<file path="src/rtl/parser_rule_cfg_master_pkg.sv">
// Shared types for the rule-configuration bus master: FSM states, queued command, table selects.
package parser_rule_cfg_master_pkg;

    typedef enum logic [1:0] {
        IDLE    = 2'd0,
        ISSUE   = 2'd1,
        WAIT_RD = 2'd2,
        RSP     = 2'd3
    } cfg_state_t;

    // Rule table selects carried in addr[10:8]
    localparam logic [2:0] RULE_SEL_RULE = 3'd0;
    localparam logic [2:0] TYPE_DATA     = 3'd1;
    localparam logic [2:0] TYPE_OFS      = 3'd2;
    localparam logic [2:0] KEY_OFS       = 3'd3;
    localparam logic [2:0] HEAD_SHIFT    = 3'd4;
    localparam logic [2:0] META_SHIFT    = 3'd5;

    typedef struct packed {
        logic        wr;
        logic [31:0] addr;
        logic [31:0] wdata;
    } cfg_cmd_t;

    function automatic logic cfg_sel_legal(input logic [2:0] sel);
        return (sel <= META_SHIFT);
    endfunction

endpackage

</file>
<file path="src/rtl/parser_rule_cfg_master_cmd_fifo.sv">
// Purpose: synchronous FIFO of queued rule-bus commands, wrap-bit pointers for full/empty.
// Latency: a pushed entry is visible at the head one cycle after the push edge.
// Backpressure: caller gates push with !full (or full with a same-cycle pop); pop only when !empty.
module parser_rule_cfg_master_cmd_fifo
    import parser_rule_cfg_master_pkg::*;
#(
    parameter int DEPTH = 4
) (
    input  logic     clk,
    input  logic     rst_n,
    input  logic     push_vld,
    input  cfg_cmd_t push_dat,
    input  logic     pop_rdy,
    output cfg_cmd_t pop_dat,
    output logic     full,
    output logic     empty
);

    localparam int AW = $clog2(DEPTH);

    cfg_cmd_t       mem [DEPTH];
    logic [AW:0]    wptr;
    logic [AW:0]    rptr;

    always_ff @(posedge clk or negedge rst_n) begin
        if (!rst_n) begin
            wptr <= '0;
            rptr <= '0;
        end else begin
            if (push_vld) wptr <= wptr + 1'b1;
            if (pop_rdy)  rptr <= rptr + 1'b1;
        end
    end

    always_ff @(posedge clk) begin
        if (push_vld) mem[wptr[AW-1:0]] <= push_dat;
    end

    assign pop_dat = mem[rptr[AW-1:0]];
    assign empty   = (wptr == rptr);
    assign full    = (wptr[AW] != rptr[AW]) && (wptr[AW-1:0] == rptr[AW-1:0]);

endmodule

</file>
<file path="src/rtl/parser_rule_cfg_master.sv">
// Purpose: queues host commands and serialises them as single-cycle rule-bus reads/writes.
// Latency: strobe 1 cycle after a command reaches an idle FIFO head; read response 1 cycle after rdata_valid.
// Backpressure: o_cmd_ready drops when the FIFO is full; responses held until i_rsp_ready.
module parser_rule_cfg_master
    import parser_rule_cfg_master_pkg::*;
#(
    parameter int CMD_DEPTH  = 4,
    parameter int RD_TIMEOUT = 64,
    parameter int ERR_CNT_W  = 16
) (
    input  logic                 i_clk,
    input  logic                 i_rst_n,
    input  logic                 i_cmd_valid,
    output logic                 o_cmd_ready,
    input  logic                 i_cmd_wr,
    input  logic [31:0]          i_cmd_addr,
    input  logic [31:0]          i_cmd_wdata,
    output logic                 o_rsp_valid,
    input  logic                 i_rsp_ready,
    output logic [31:0]          o_rsp_rdata,
    output logic                 o_rsp_err,
    output logic                 o_rule_wren,
    output logic                 o_rule_rden,
    output logic [31:0]          o_rule_addr,
    output logic [31:0]          o_rule_wdata,
    input  logic                 i_rule_rdata_valid,
    input  logic [31:0]          i_rule_rdata,
    output logic                 o_busy,
    output logic [ERR_CNT_W-1:0] o_err_cnt
);

    localparam int              TMR_W    = $clog2(RD_TIMEOUT);
    localparam logic [TMR_W-1:0] TMR_LAST = TMR_W'(RD_TIMEOUT - 1);

    cfg_state_t       state;
    cfg_cmd_t         cmd_in;
    cfg_cmd_t         head;
    logic             fifo_full;
    logic             fifo_empty;
    logic             push;
    logic             pop;
    logic             hold_wr;
    logic             hold_legal;
    logic             head_legal;
    logic [TMR_W-1:0] timer;

    assign cmd_in      = '{wr: i_cmd_wr, addr: i_cmd_addr, wdata: i_cmd_wdata};
    assign pop         = (state == IDLE) && !fifo_empty;
    // A full FIFO still accepts a push in the cycle its head is popped.
    assign o_cmd_ready = !fifo_full || pop;
    assign push        = i_cmd_valid && o_cmd_ready;
    assign head_legal  = cfg_sel_legal(head.addr[10:8]);
    assign o_busy      = !fifo_empty || (state != IDLE);

    parser_rule_cfg_master_cmd_fifo #(
        .DEPTH (CMD_DEPTH)
    ) u_cmd_fifo (
        .clk      (i_clk),
        .rst_n    (i_rst_n),
        .push_vld (push),
        .push_dat (cmd_in),
        .pop_rdy  (pop),
        .pop_dat  (head),
        .full     (fifo_full),
        .empty    (fifo_empty)
    );

    always_ff @(posedge i_clk or negedge i_rst_n) begin
        if (!i_rst_n) begin
            state        <= IDLE;
            hold_wr      <= 1'b0;
            hold_legal   <= 1'b0;
            timer        <= '0;
            o_rule_wren  <= 1'b0;
            o_rule_rden  <= 1'b0;
            o_rule_addr  <= '0;
            o_rule_wdata <= '0;
            o_rsp_valid  <= 1'b0;
            o_rsp_rdata  <= '0;
            o_rsp_err    <= 1'b0;
            o_err_cnt    <= '0;
        end else begin
            o_rule_wren <= 1'b0;
            o_rule_rden <= 1'b0;
            case (state)
                IDLE: begin
                    if (!fifo_empty) begin
                        hold_wr    <= head.wr;
                        hold_legal <= head_legal;
                        timer      <= '0;
                        state      <= ISSUE;
                        // Strobes are registered here so they are high for the whole ISSUE cycle.
                        if (head_legal) begin
                            o_rule_addr <= head.addr;
                            if (head.wr) begin
                                o_rule_wren  <= 1'b1;
                                o_rule_wdata <= head.wdata;
                            end else begin
                                o_rule_rden  <= 1'b1;
                            end
                        end
                    end
                end
                ISSUE: begin
                    timer <= timer + 1'b1;
                    if (!hold_legal) begin
                        o_rsp_valid <= 1'b1;
                        o_rsp_err   <= 1'b1;
                        o_rsp_rdata <= '0;
                        state       <= RSP;
                    end else if (hold_wr) begin
                        state <= IDLE;
                    end else begin
                        state <= WAIT_RD;
                    end
                end
                WAIT_RD: begin
                    if (i_rule_rdata_valid) begin
                        o_rsp_valid <= 1'b1;
                        o_rsp_err   <= 1'b0;
                        o_rsp_rdata <= i_rule_rdata;
                        state       <= RSP;
                    end else if (timer == TMR_LAST) begin
                        o_rsp_valid <= 1'b1;
                        o_rsp_err   <= 1'b1;
                        o_rsp_rdata <= '0;
                        state       <= RSP;
                    end else begin
                        timer <= timer + 1'b1;
                    end
                end
                RSP: begin
                    if (i_rsp_ready) begin
                        o_rsp_valid <= 1'b0;
                        if (o_rsp_err && (o_err_cnt != '1)) o_err_cnt <= o_err_cnt + 1'b1;
                        state <= IDLE;
                    end
                end
                default: state <= IDLE;
            endcase
        end
    end

endmodule

</file>
<file path="config.mk">
export PLATFORM = asap7
export DESIGN_NAME = parser_rule_cfg_master
export DESIGN_NICKNAME = d
export VERILOG_FILES = /design/src/rtl/parser_rule_cfg_master_pkg.sv /design/src/rtl/parser_rule_cfg_master_cmd_fifo.sv /design/src/rtl/parser_rule_cfg_master.sv
export SDC_FILE = /design/constraint.sdc
export NUM_CORES = 1
export LEC_CHECK = 0
export BUFFER_PORTS_ARGS = -buffer_cell BUFx4_ASAP7_75t_R
export CORE_MARGIN = 2
export CORE_UTILIZATION = 54
export CORNER = TC
export DETAILED_ROUTE_END_ITERATION = 8
export HOLD_SLACK_MARGIN = 3.0
export PLACE_DENSITY = 0.79
export SYNTH_ARGS = -nofsm -noshare
export SYNTH_HDL_FRONTEND = slang
export SYNTH_HIERARCHICAL = 1
export SYNTH_MINIMUM_KEEP_SIZE = 0
export SYNTH_SLANG_ARGS = --single-unit
</file>
<file path="constraint.sdc">
# times in ps, capacitances in fF
create_clock -name i_clk -period 380 [get_ports i_clk]
set_clock_uncertainty 10 [all_clocks]
set_input_delay 76 -clock i_clk [delete_from_list [all_inputs] [get_ports i_clk]]
set_output_delay 76 -clock i_clk [all_outputs]
set_load 3 [all_outputs]
</file>
==> results of run 1 <==
through the flow:
stage / hold WS (ps) / power [uW] / instances
final: 8.48 / 7030 / 2548
after global routing: 4.66 / 7260 / 2548
after CTS: 3.03 / 6990 / 2531
after detailed placement: 49.1 / 6090 / 2402
after global placement: 49.1 / 6040 / 2402
after floorplan: 44.8 / 5600 / 2136
state kept, by name, summed over array words and instances (netlist names), 2 cells and up:
register         flops
o_rule_wdata        32
timer                6
u_cmd_fifo/rptr      3
o_rsp_rdata         32
state                2
u_cmd_fifo/mem     260
o_rule_addr         32
o_err_cnt           16
u_cmd_fifo/wptr      3
cell usage after synthesis, types with 2 or more instances:
library cell  instances  area [um^2]
OR4x1                74         7.55
NOR2x1               78         6.82
AND3x1               36         3.15
XOR2x2                2        0.321
BUFx2               116         8.46
AO22x1               36         4.72
OR2x2                 4        0.350
AND4x1               65         6.63
OAI21x1               8        0.933
INVx2                 2        0.117
BUFx4f                8        0.933
DFFASRHQNx1         132         50.0
NAND2x2               2        0.292
AND2x2               35         3.06
BUFx6f               10         1.46
DFFHQNx1            260         75.8
BUFx12f               5         1.31
INVx1               328         14.3
AND3x4                2        0.408
OR3x1                75         6.56
XNOR2x2              17         2.73
AOI21x1               4        0.467
TIEHIx1               2       0.0875
OA211x2              67         7.81
AO21x1              268         23.4
BUFx3                23         2.01
NAND2x1             136         11.9
OA21x2              204         20.8
per-layer routing:
metal,global-route usage (%),share of wire (%),wire length [um],vias to the layer above
M1,-,-,-,7227
M2,24.1,38,2280,10300
M3,21.4,49,2970,1214
M4,2.33,10,624,158
M5,1.89,2.9,176,0
M6,0,0,0,0
M7,0,0,0,-
power by group:
| group | internal, uW | total [uW] | switching (uW) | leakage (uW) |
|---|---|---|---|---|
| clock network | 453 | 896 | 443 | 0.0136 |
| logic | 1800 | 3620 | 1820 | 0.148 |
| registers | 2220 | 2520 | 291 | 0.0815 |
kinds of logic (layout without fill, tap and decap cells):
logic type / count (synthesis) / in the layout / share of synthesized area, %
AOI/OAI and AO/OA: 589 / 589 / 22.2
other: 2 / 132 / 0.0332
and+or+nand+nor: 511 / 511 / 17.9
buffers and inverters: 492 / 742 / 10.9
DFF: 392 / 392 / 47.7
xor gates and xnor gates: 20 / 20 / 1.22
worst paths after layout:
check	start	end	cells past startpoint
setup / recovery	u_cmd_fifo/wptr[1]	u_cmd_fifo/mem[0][26]	5
hold / removal	i_rsp_ready	state[1]	3
setup reg to reg	u_cmd_fifo/wptr[1]	u_cmd_fifo/mem[0][26]	5
hold reg to reg	o_err_cnt[15]	o_err_cnt[15]	1
max in group asynchronous	i_rst_n	timer[0]	3
min in group asynchronous	i_rst_n	o_rule_wdata[17]	2
worst max-delay path, stage by stage (launching register included):
cell         delay, ps
DFFASRHQNx1         68
BUFx10              37
AND3x4              97
BUFx10              37
NOR2x1              17
AO21x1              19
area by class of cell:
class	count	share of cell area, %
clock inverters	11	0.414
multi-input cells	1120	35.8
tie cells	132	1.88
flip-flops and latches	392	41.1
well taps	162	1.54
repair buffers	372	12.0
inverters	330	4.75
clock buffers	29	2.59
repair_timing:
item	in CTS	in global routing
setup buffers	3	3
resized for setup	11	14
endpoints found under the setup margin	207	249
hold buffers	86	12
pin swaps	1	6
endpoints found under the hold margin	120	12
gates cloned	0	2
==> flow_metrics.tcl, run 1 <==
set metrics [dict create \
    drive_above_1_share_pct 31.9 \
    htree_levels 1 \
    final_area_um2 307 \
    vias 18900 \
    mostFrequentLayoutCell "INVx1" \
    synthToLayoutAreaGrowth_pct 16.3 \
    synth.distinct_cells 35 \
    worstPathArrival_ps 471 \
    synth_flop_cell "DFFHQNx1" \
    ys_ff_latch 392 \
    post-route-util_pct 63.6 \
    synth-seq-area-share_pct 47.7 \
    synth_area_um2 264 \
    synth-async-reset-ratio_pct 33.7 \
    maxCapViolations 0 \
    start_util_pct 54.7 \
    ios 220 \
    fp.coreArea_um2 482 \
    grt_pass1_wl_mm 9.22 \
    path_max_fanout 199 \
    dr.pass1.iters 4 \
    antenna_left 0 \
    cts_tree "built" \
    min_period_over_period_pct 107 \
    finalMaxSlewViolations 166 \
    critPathRequiredTime_ps 445 \
    place.detailed.hpwl_mm 3.83 \
    tns_ps -1899 \
    drtIter0Drc 475 \
    die_h_um 26.1 \
    clk_latency_ps 94 \
    cts_made_buffers 22 \
    rows 81 \
    grt_pass1_vias 17300 \
    fp.dieW_um 26.1 \
    p_leak_uw 0.244 \
    violations "slew limit, setup timing" \
    final_cell_mix "INVx1, AO21x1, DFFHQNx1, BUFx4, OA21x2" \
    seqCellArea_um2 126 \
    overflow 0 \
    diodes 0 \
    power.density_nw_per_um2 22900 \
    cts_sinks 392 \
    max_freq_mhz 2460 \
    drc 0 \
    final_hold_viol_count 0 \
    slew_headroom_pct -21.9 \
    yosys_warnings 33 \
    finalWorstSetupSlack_ps -25.9 \
    hold_path.class "in2reg" \
    cts_root_buffer "BUFx8" \
    setup_violations 186 \
    worst_pin_slew_ps 390 \
    regToRegSetupSlack_ps -26 \
    vias_per_cell 7.41 \
    synth_area_per_cell_um2 0.131 \
    grt_max_degree 200 \
    crit_path_start_kind "flip-flop" \
    crit_path_end_kind "flip-flop" \
    finalWeightedCongestion 0.546 \
    post_drt_wl_per_cell_um 2.37 \
    grt_usage_pct 10.2 \
    period_minus_slack_ps 406 \
    placedInstanceArea_um2 289 \
    n_fill_cell 2455 \
    cts.clk_slew.worst_paths_ps 18 \
    dp_slack_ps -31.6 \
    rsz0062_at_grt "yes" \
    routed_wl_mm 6.04 \
    port_buffers 219 \
    multi_input_area_um2 110 \
    status "finished with violations" \
    clock_path_buffers 3 \
    ir_worst_vdd_mv 13.0 \
    die_area_um2 681 \
    nNetsFinal 2472 \
    synth_cells 2006 \
    crit_type "reg2reg" \
]
Power figures use the tool's default switching activity.
==> run 2, diff against run 1 <==
--- a/config.mk
+++ b/config.mk
@@ -5,13 +5,16 @@
 export SDC_FILE = /design/constraint.sdc
 export NUM_CORES = 1
 export LEC_CHECK = 0
+export ABC_AREA = 1
 export BUFFER_PORTS_ARGS = -buffer_cell BUFx4_ASAP7_75t_R
+export CELL_PAD_IN_SITES_DETAIL_PLACEMENT = 1
+export CELL_PAD_IN_SITES_GLOBAL_PLACEMENT = 1
 export CORE_MARGIN = 2
-export CORE_UTILIZATION = 54
+export CORE_UTILIZATION = 43
 export CORNER = TC
 export DETAILED_ROUTE_END_ITERATION = 8
 export HOLD_SLACK_MARGIN = 3.0
-export PLACE_DENSITY = 0.79
+export PLACE_DENSITY_LB_ADDON = 0.1
 export SYNTH_ARGS = -nofsm -noshare
 export SYNTH_HDL_FRONTEND = slang
 export SYNTH_HIERARCHICAL = 1
==> run 2 against run 1 <==
  * The run still ends with slew limit, setup timing unresolved
  * Register-to-register slack got worse by 13 ps
  * Clock-buffer cell count increased by 12
  * Flip-flop and latch count unchanged
  * Combinational power increased by 15%
  * Global-route usage decreased by 1.2 points
  * Via count increased by 11%
  * Largest cell class is now multi-input combinational cells
  * Largest power group unchanged
==> flow_metrics.tcl, run 2 <==
set metrics [dict create \
    vias_per_cell 6.77 \
    port_buffers 219 \
    place.detailed.hpwl_mm 4.96 \
    dr.pass1.iters 2 \
    ios 220 \
    crit_type "reg2reg" \
    grt_usage_pct 9.01 \
    drt-m2-wl_mm 3.22 \
    synth.distinct_cells 34 \
    synth_top_area_cell "DFFHQNx1" \
    mostFrequentLayoutCell "OAI21x1" \
    synth-seq-area-share_pct 40.2 \
    diodes 0 \
    rows 99 \
    drc 0 \
    status "finished with violations" \
    finalMaxSlewViolations 29 \
    reg2reg_depth 12 \
    finalWeightedCongestion 0.545 \
    grt_max_degree 83 \
    yosys_warnings 33 \
    crit_chain "XOR2x2, NOR3x1, INVx2, AND3x4, INVx4, NAND2x2, AND2x2, BUFx6f, NAND2x2, BUFx24, OAI21x1, NAND2x1" \
    die_h_um 31.0 \
    cpMostUsedCell "NAND2x2" \
    routed_wl_mm 7.42 \
    p_leak_uw 0.288 \
    final_cell_mix "OAI21x1, INVx1, NOR2x1, DFFHQNx1, BUFx4" \
    synth_cells 2426 \
    path_max_fanout 37 \
    fp.coreArea_um2 719 \
    crit_path_end_kind "flip-flop" \
    hold_start "i_cmd_addr[3]" \
    period_minus_slack_ps 419 \
    drive_above_1_share_pct 19.6 \
    multi_input_area_um2 149 \
    synth_flop_cell "DFFHQNx1" \
    critPathSlowestCell "DFFASRHQNx1" \
    finalWorstSetupSlack_ps -38.9 \
    synth-async-reset-ratio_pct 33.7 \
    crit_end "u_cmd_fifo/mem[3][40]" \
    r2r-end "u_cmd_fifo/mem[3][40]" \
    hold_path.class "in2reg" \
    cts_tree "built" \
    worstReg2RegStart "u_cmd_fifo/rptr[2]" \
    final_hold_viol_count 0 \
    whs_ps 7.87 \
    antenna_left 0 \
    die_area_um2 960 \
    cp-startpoint "u_cmd_fifo/rptr[2]" \
    setup_violations 110 \
    clock_path_buffers 3 \
    grt_pass1_vias 20400 \
    synth_most_common_cell "OAI21x1" \
    nNetsFinal 2946 \
    rsz0062_at_grt "yes" \
    synth_area_leaders "DFFHQNx1, OAI21x1, DFFASRHQNx1, NOR2x1, INVx1" \
    min_period_over_period_pct 110 \
    worstPathArrival_ps 492 \
    cts_root_buffer "BUFx8" \
    placedInstanceArea_um2 343 \
    m4_length_um 461 \
    vias 21100 \
    worst_pin_slew_ps 363 \
    overflow 0 \
    final_area_um2 366 \
    synth_area_per_cell_um2 0.129 \
    synthToLayoutAreaGrowth_pct 16.9 \
    power.density_nw_per_um2 20800 \
    clk_latency_ps 96 \
    regToRegSetupSlack_ps -39 \
    max_freq_mhz 2390 \
    start_util_pct 43.6 \
    synth_top_area_share_pct 24.2 \
    slew_headroom_pct -13.5 \
    critPathRequiredTime_ps 454 \
    grt_pass1_wl_mm 11.3 \
    ys_ff_latch 392 \
    fp.dieW_um 31.0 \
    violations "slew limit, setup timing" \
    ir_worst_vdd_mv 9.67 \
    synth_area_um2 313 \
    htree_levels 1 \
    cts_made_buffers 24 \
    largest_reg_flops 260 \
    seqCellArea_um2 126 \
    synth_common_cells "OAI21x1, INVx1, NOR2x1" \
    critPathMaxStageDelay_ps 65 \
    maxCapViolations 0 \
    cts.clk_slew.worst_paths_ps 18 \
    wl_m3_mm 3.61 \
    cts_sinks 392 \
    post_drt_wl_per_cell_um 2.38 \
    n_fill_cell 4875 \
    crit_path_start_kind "flip-flop" \
    drtIter0Drc 232 \
]
==> run 2: changes by cell type after synthesis, moves of 69 or more <==
cell	delta
NAND3x1	+69
INVx1	+162
NOR2x1	+248
OAI21x1	+624
OR3x1	-74
OA21x2	-195
AO21x1	-228
OR4x1	-71
==> run 2: how the worst min path moves through the flow <==
stage / end / cells after the start / slack [ps]
global placement: o_err_cnt[14] / 1 / 48
CTS: u_cmd_fifo/mem[3][16] / 3 / 4
global route: u_cmd_fifo/mem[3][43] / 3 / 3
finish: u_cmd_fifo/mem[3][35] / 3 / 8
detailed placement: o_rsp_err / 1 / 50
floorplan: hold_legal / 0 / 45
==> run 2: final cells by class <==
type | instances | share of cell area (%)
inverter | 497 | 6.03
tie | 132 | 1.58
clock buffer | 41 | 2.77
multi-input combinational | 1370 | 40.6
tap | 248 | 1.98
sequential | 392 | 34.4
clock inverter | 3 | 0.0677
timing repair buffer | 427 | 12.6
==> run 2: critical path: cells and delay by family, from the launching register on <==
family / cells / cell delay, ps
XOR/XNOR: 1 / 40
AO/OA/AOI/OAI: 1 / 33
buffers and inverters: 4 / 81
AND/OR/NAND/NOR: 6 / 121
flip-flops: 1 / 65
==> run 2: per-layer routing <==
metal  global-route usage, %  up-vias  part of all wire, %
M7                         0        -                    0
M6                         0        0                    0
M5                      1.16        0                  1.7
M4                      1.89      128                  6.2
M3                      18.8      747                   49
M2                      21.8    12000                   43
M1                         -     8182                    -
==> run 2: power by group <==
group	switching (uW)	leakage [uW]	internal, uW
Clock	449	0.0158	554
Sequential	349	0.0809	2100
Combinational	2630	0.192	1550
==> run 2: cell families after synthesis <==
| group | after synthesis | synth area share (%) |
|---|---|---|
| AOI/OAI and AO/OA | 725 | 26.8 |
| xor gates and xnor gates | 20 | 1.02 |
| buffers and inverters | 662 | 12.4 |
| DFF | 392 | 40.2 |
| other | 2 | 0.0279 |
| and+or+nand+nor | 625 | 19.5 |
==> run 2: what timing repair did <==
action / in CTS / in global routing
setup endpoints to repair: 144 / 278
setup buffers: 3 / 15
endpoints found under the hold margin: 103 / 2
pin swaps: 3 / 4
cloned: 3 / 10
hold buffers: 92 / 2
gates resized for setup: 19 / 37
==> run 2: stage by stage <==
step                      setup WS (ps)  setup TNS, ps  power [uW]  std cells  utilization, %
after floorplan                   -48.4          -8953        5920       2556               -
after global placement             3.99              0        6450       2942            47.7
after detailed placement          -4.02          -36.1        6500       2942            47.7
after CTS                         -43.7          -53.4        7550       3084            50.2
after global routing              -43.6          -2085        7940       3110            50.9
final                             -38.9          -1138        7630       3110            50.9
==> run 3, diff against run 2 <==
--- a/config.mk
+++ b/config.mk
@@ -10,7 +10,7 @@
 export CELL_PAD_IN_SITES_DETAIL_PLACEMENT = 1
 export CELL_PAD_IN_SITES_GLOBAL_PLACEMENT = 1
 export CORE_MARGIN = 2
-export CORE_UTILIZATION = 43
+export CORE_UTILIZATION = 52
 export CORNER = TC
 export DETAILED_ROUTE_END_ITERATION = 8
 export HOLD_SLACK_MARGIN = 3.0
==> constraint.sdc (replaced) <==
# times in ps, capacitances in fF
create_clock -name i_clk -period 500 [get_ports i_clk]
set_clock_uncertainty 10 [all_clocks]
set_input_delay 100 -clock i_clk [delete_from_list [all_inputs] [get_ports i_clk]]
set_output_delay 100 -clock i_clk [all_outputs]
set_load 3 [all_outputs]
==> run 3 against run 2 <==
  * The flow now finishes without violations
  * Critical path depth decreased by 6
  * Wire length decreased by 6.8%
  * Clock power decreased by 28%
  * Die area decreased by 15%
  * Largest cell class unchanged
  * Non-clock buffer count decreased by 171
  * Sequential share of layout area increased by 2.2 points
==> flow_metrics.tcl, run 3 (same netlist as run 2, synthesis figures left out) <==
set metrics [dict create \
    grt_max_degree 131 \
    rsz0062_at_grt "no" \
    synthToLayoutAreaGrowth_pct 9.75 \
    start_util_pct 52.7 \
    cts_made_buffers 23 \
    cts_root_buffer "BUFx8" \
    nNetsFinal 2774 \
    grt_pass1_vias 19800 \
    hold_buffers 0 \
    routed_wl_mm 6.91 \
    crit_chain "BUFx4, BUFx10, NOR2x2, BUFx4, NAND2x1, XOR2x2" \
    power.density_nw_per_um2 15900 \
    rows 90 \
    port_buffers 219 \
    die_h_um 28.5 \
    htree_levels 1 \
    clock_path_buffers 3 \
    final_cell_mix "OAI21x1, INVx1, NOR2x1, DFFHQNx1, BUFx4" \
    cpMostUsedCell "BUFx4" \
    slew_headroom_pct 14.3 \
    ir_worst_vdd_mv 8.43 \
    maxCapViolations 0 \
    critPathRequiredTime_ps 561 \
    crit_type "reg2reg" \
    max_freq_mhz 2080 \
    finalWeightedCongestion 0.544 \
    crit_path_end_kind "flip-flop" \
    diodes 0 \
    status "complete, no violations" \
    ios 220 \
    power_uw 5480 \
    finalWorstSetupSlack_ps 18.9 \
    cts_tree "built" \
    setup_violations 0 \
    p_leak_uw 0.255 \
    min_period_over_period_pct 96.2 \
    dp_slack_ps 33.4 \
    finalMaxSlewViolations 0 \
    cts_sinks 392 \
    dr.pass1.iters 4 \
    path_max_fanout 103 \
    post_drt_wl_per_cell_um 2.41 \
    die_area_um2 815 \
    crit_path_start_kind "flip-flop" \
    mostFrequentLayoutCell "OAI21x1" \
    period_minus_slack_ps 481 \
    final_hold_viol_count 0 \
    overflow 0 \
    worstPathArrival_ps 543 \
    clk_latency_ps 94 \
    drive_above_1_share_pct 14.2 \
    fp.coreArea_um2 594 \
    drc 0 \
    critPathMaxStageDelay_ps 75 \
    worst_pin_slew_ps 274 \
    hold_path.class "in2async" \
    tns_ps 0 \
    grt_usage_pct 10.0 \
    grt_pass1_wl_mm 10.8 \
    fp.dieW_um 28.5 \
    drtIter0Drc 290 \
    vias 20400 \
    vias_per_cell 7.12 \
    place.detailed.hpwl_mm 4.52 \
    cts.clk_slew.worst_paths_ps 18 \
    largest_reg_flops 260 \
    antenna_left 0 \
    critPathSlowestCell "BUFx10" \
]
## run 3: final cells by class
| cell class | count | area (um^2) |
|---|---|---|
| Tap cell | 180 | 5.25 |
| Timing Repair Buffer | 256 | 27.0 |
| Clock buffer | 36 | 9.17 |
| Sequential cell | 392 | 126 |
| Clock inverter | 5 | 0.365 |
| Fill cell | 4222 | 251 |
| Multi-Input combinational cell | 1370 | 148 |
| Inverter | 497 | 22.0 |
| Tie cell | 132 | 5.77 |
## run 3: worst paths after layout
kind,start,depth (start not counted),endpoint,slack (ps)
max in group asynchronous,i_rst_n,2,o_rule_addr[11],337
worst min register to register,o_rsp_err,1,o_rsp_err,49
worst max-delay path,u_cmd_fifo/wptr[1],6,u_cmd_fifo/wptr[2],19
worst min-delay path,i_rst_n,1,o_err_cnt[6],8
worst max register to register,u_cmd_fifo/wptr[1],6,u_cmd_fifo/wptr[2],19
min in group i_clk,i_rule_rdata[20],2,o_rsp_rdata[20],23
## run 3: metrics by stage
step                      cells  instance area [um^2]  hold slack, ps  util [%]
after global routing       2868                   344            18.6      57.8
after detailed placement   2827                   334            49.8      56.2
final                      2868                   344            8.41      57.8
after CTS                  2868                   344            19.5      57.8
after global placement     2827                   334            48.1      56.2
after floorplan            2556                   319            46.1         -
## run 3: power by group
| group | internal [uW] | switching, uW | total [uW] |
|---|---|---|---|
| sequential | 1600 | 273 | 1870 |
| clock | 385 | 332 | 717 |
| combinational | 967 | 1920 | 2890 |
| total | 2950 | 2530 | 5480 |
## run 3: repair_timing
item / in CTS / in global routing
setup buffers: 0 / 0
gates resized for setup: 0 / 3
setup endpoints to repair: 0 / 3
## run 3: per-layer routing
layer | track usage (%) | vias up | wire length (um)
M3 | 21.6 | 802 | 3480
M1 | - | 7836 | -
M7 | 0 | - | 0
M2 | 23.4 | 11700 | 2760
M4 | 2.12 | 131 | 536
M6 | 0 | 0 | 0
M5 | 1.35 | 0 | 132
## run 3: worst max-delay path: cells and delay by family, from the launching register on
family | cells | cell delay, ps
buf+inv | 3 | 213
simple gates | 2 | 64
flops | 1 | 63
xor+xnor | 1 | 27
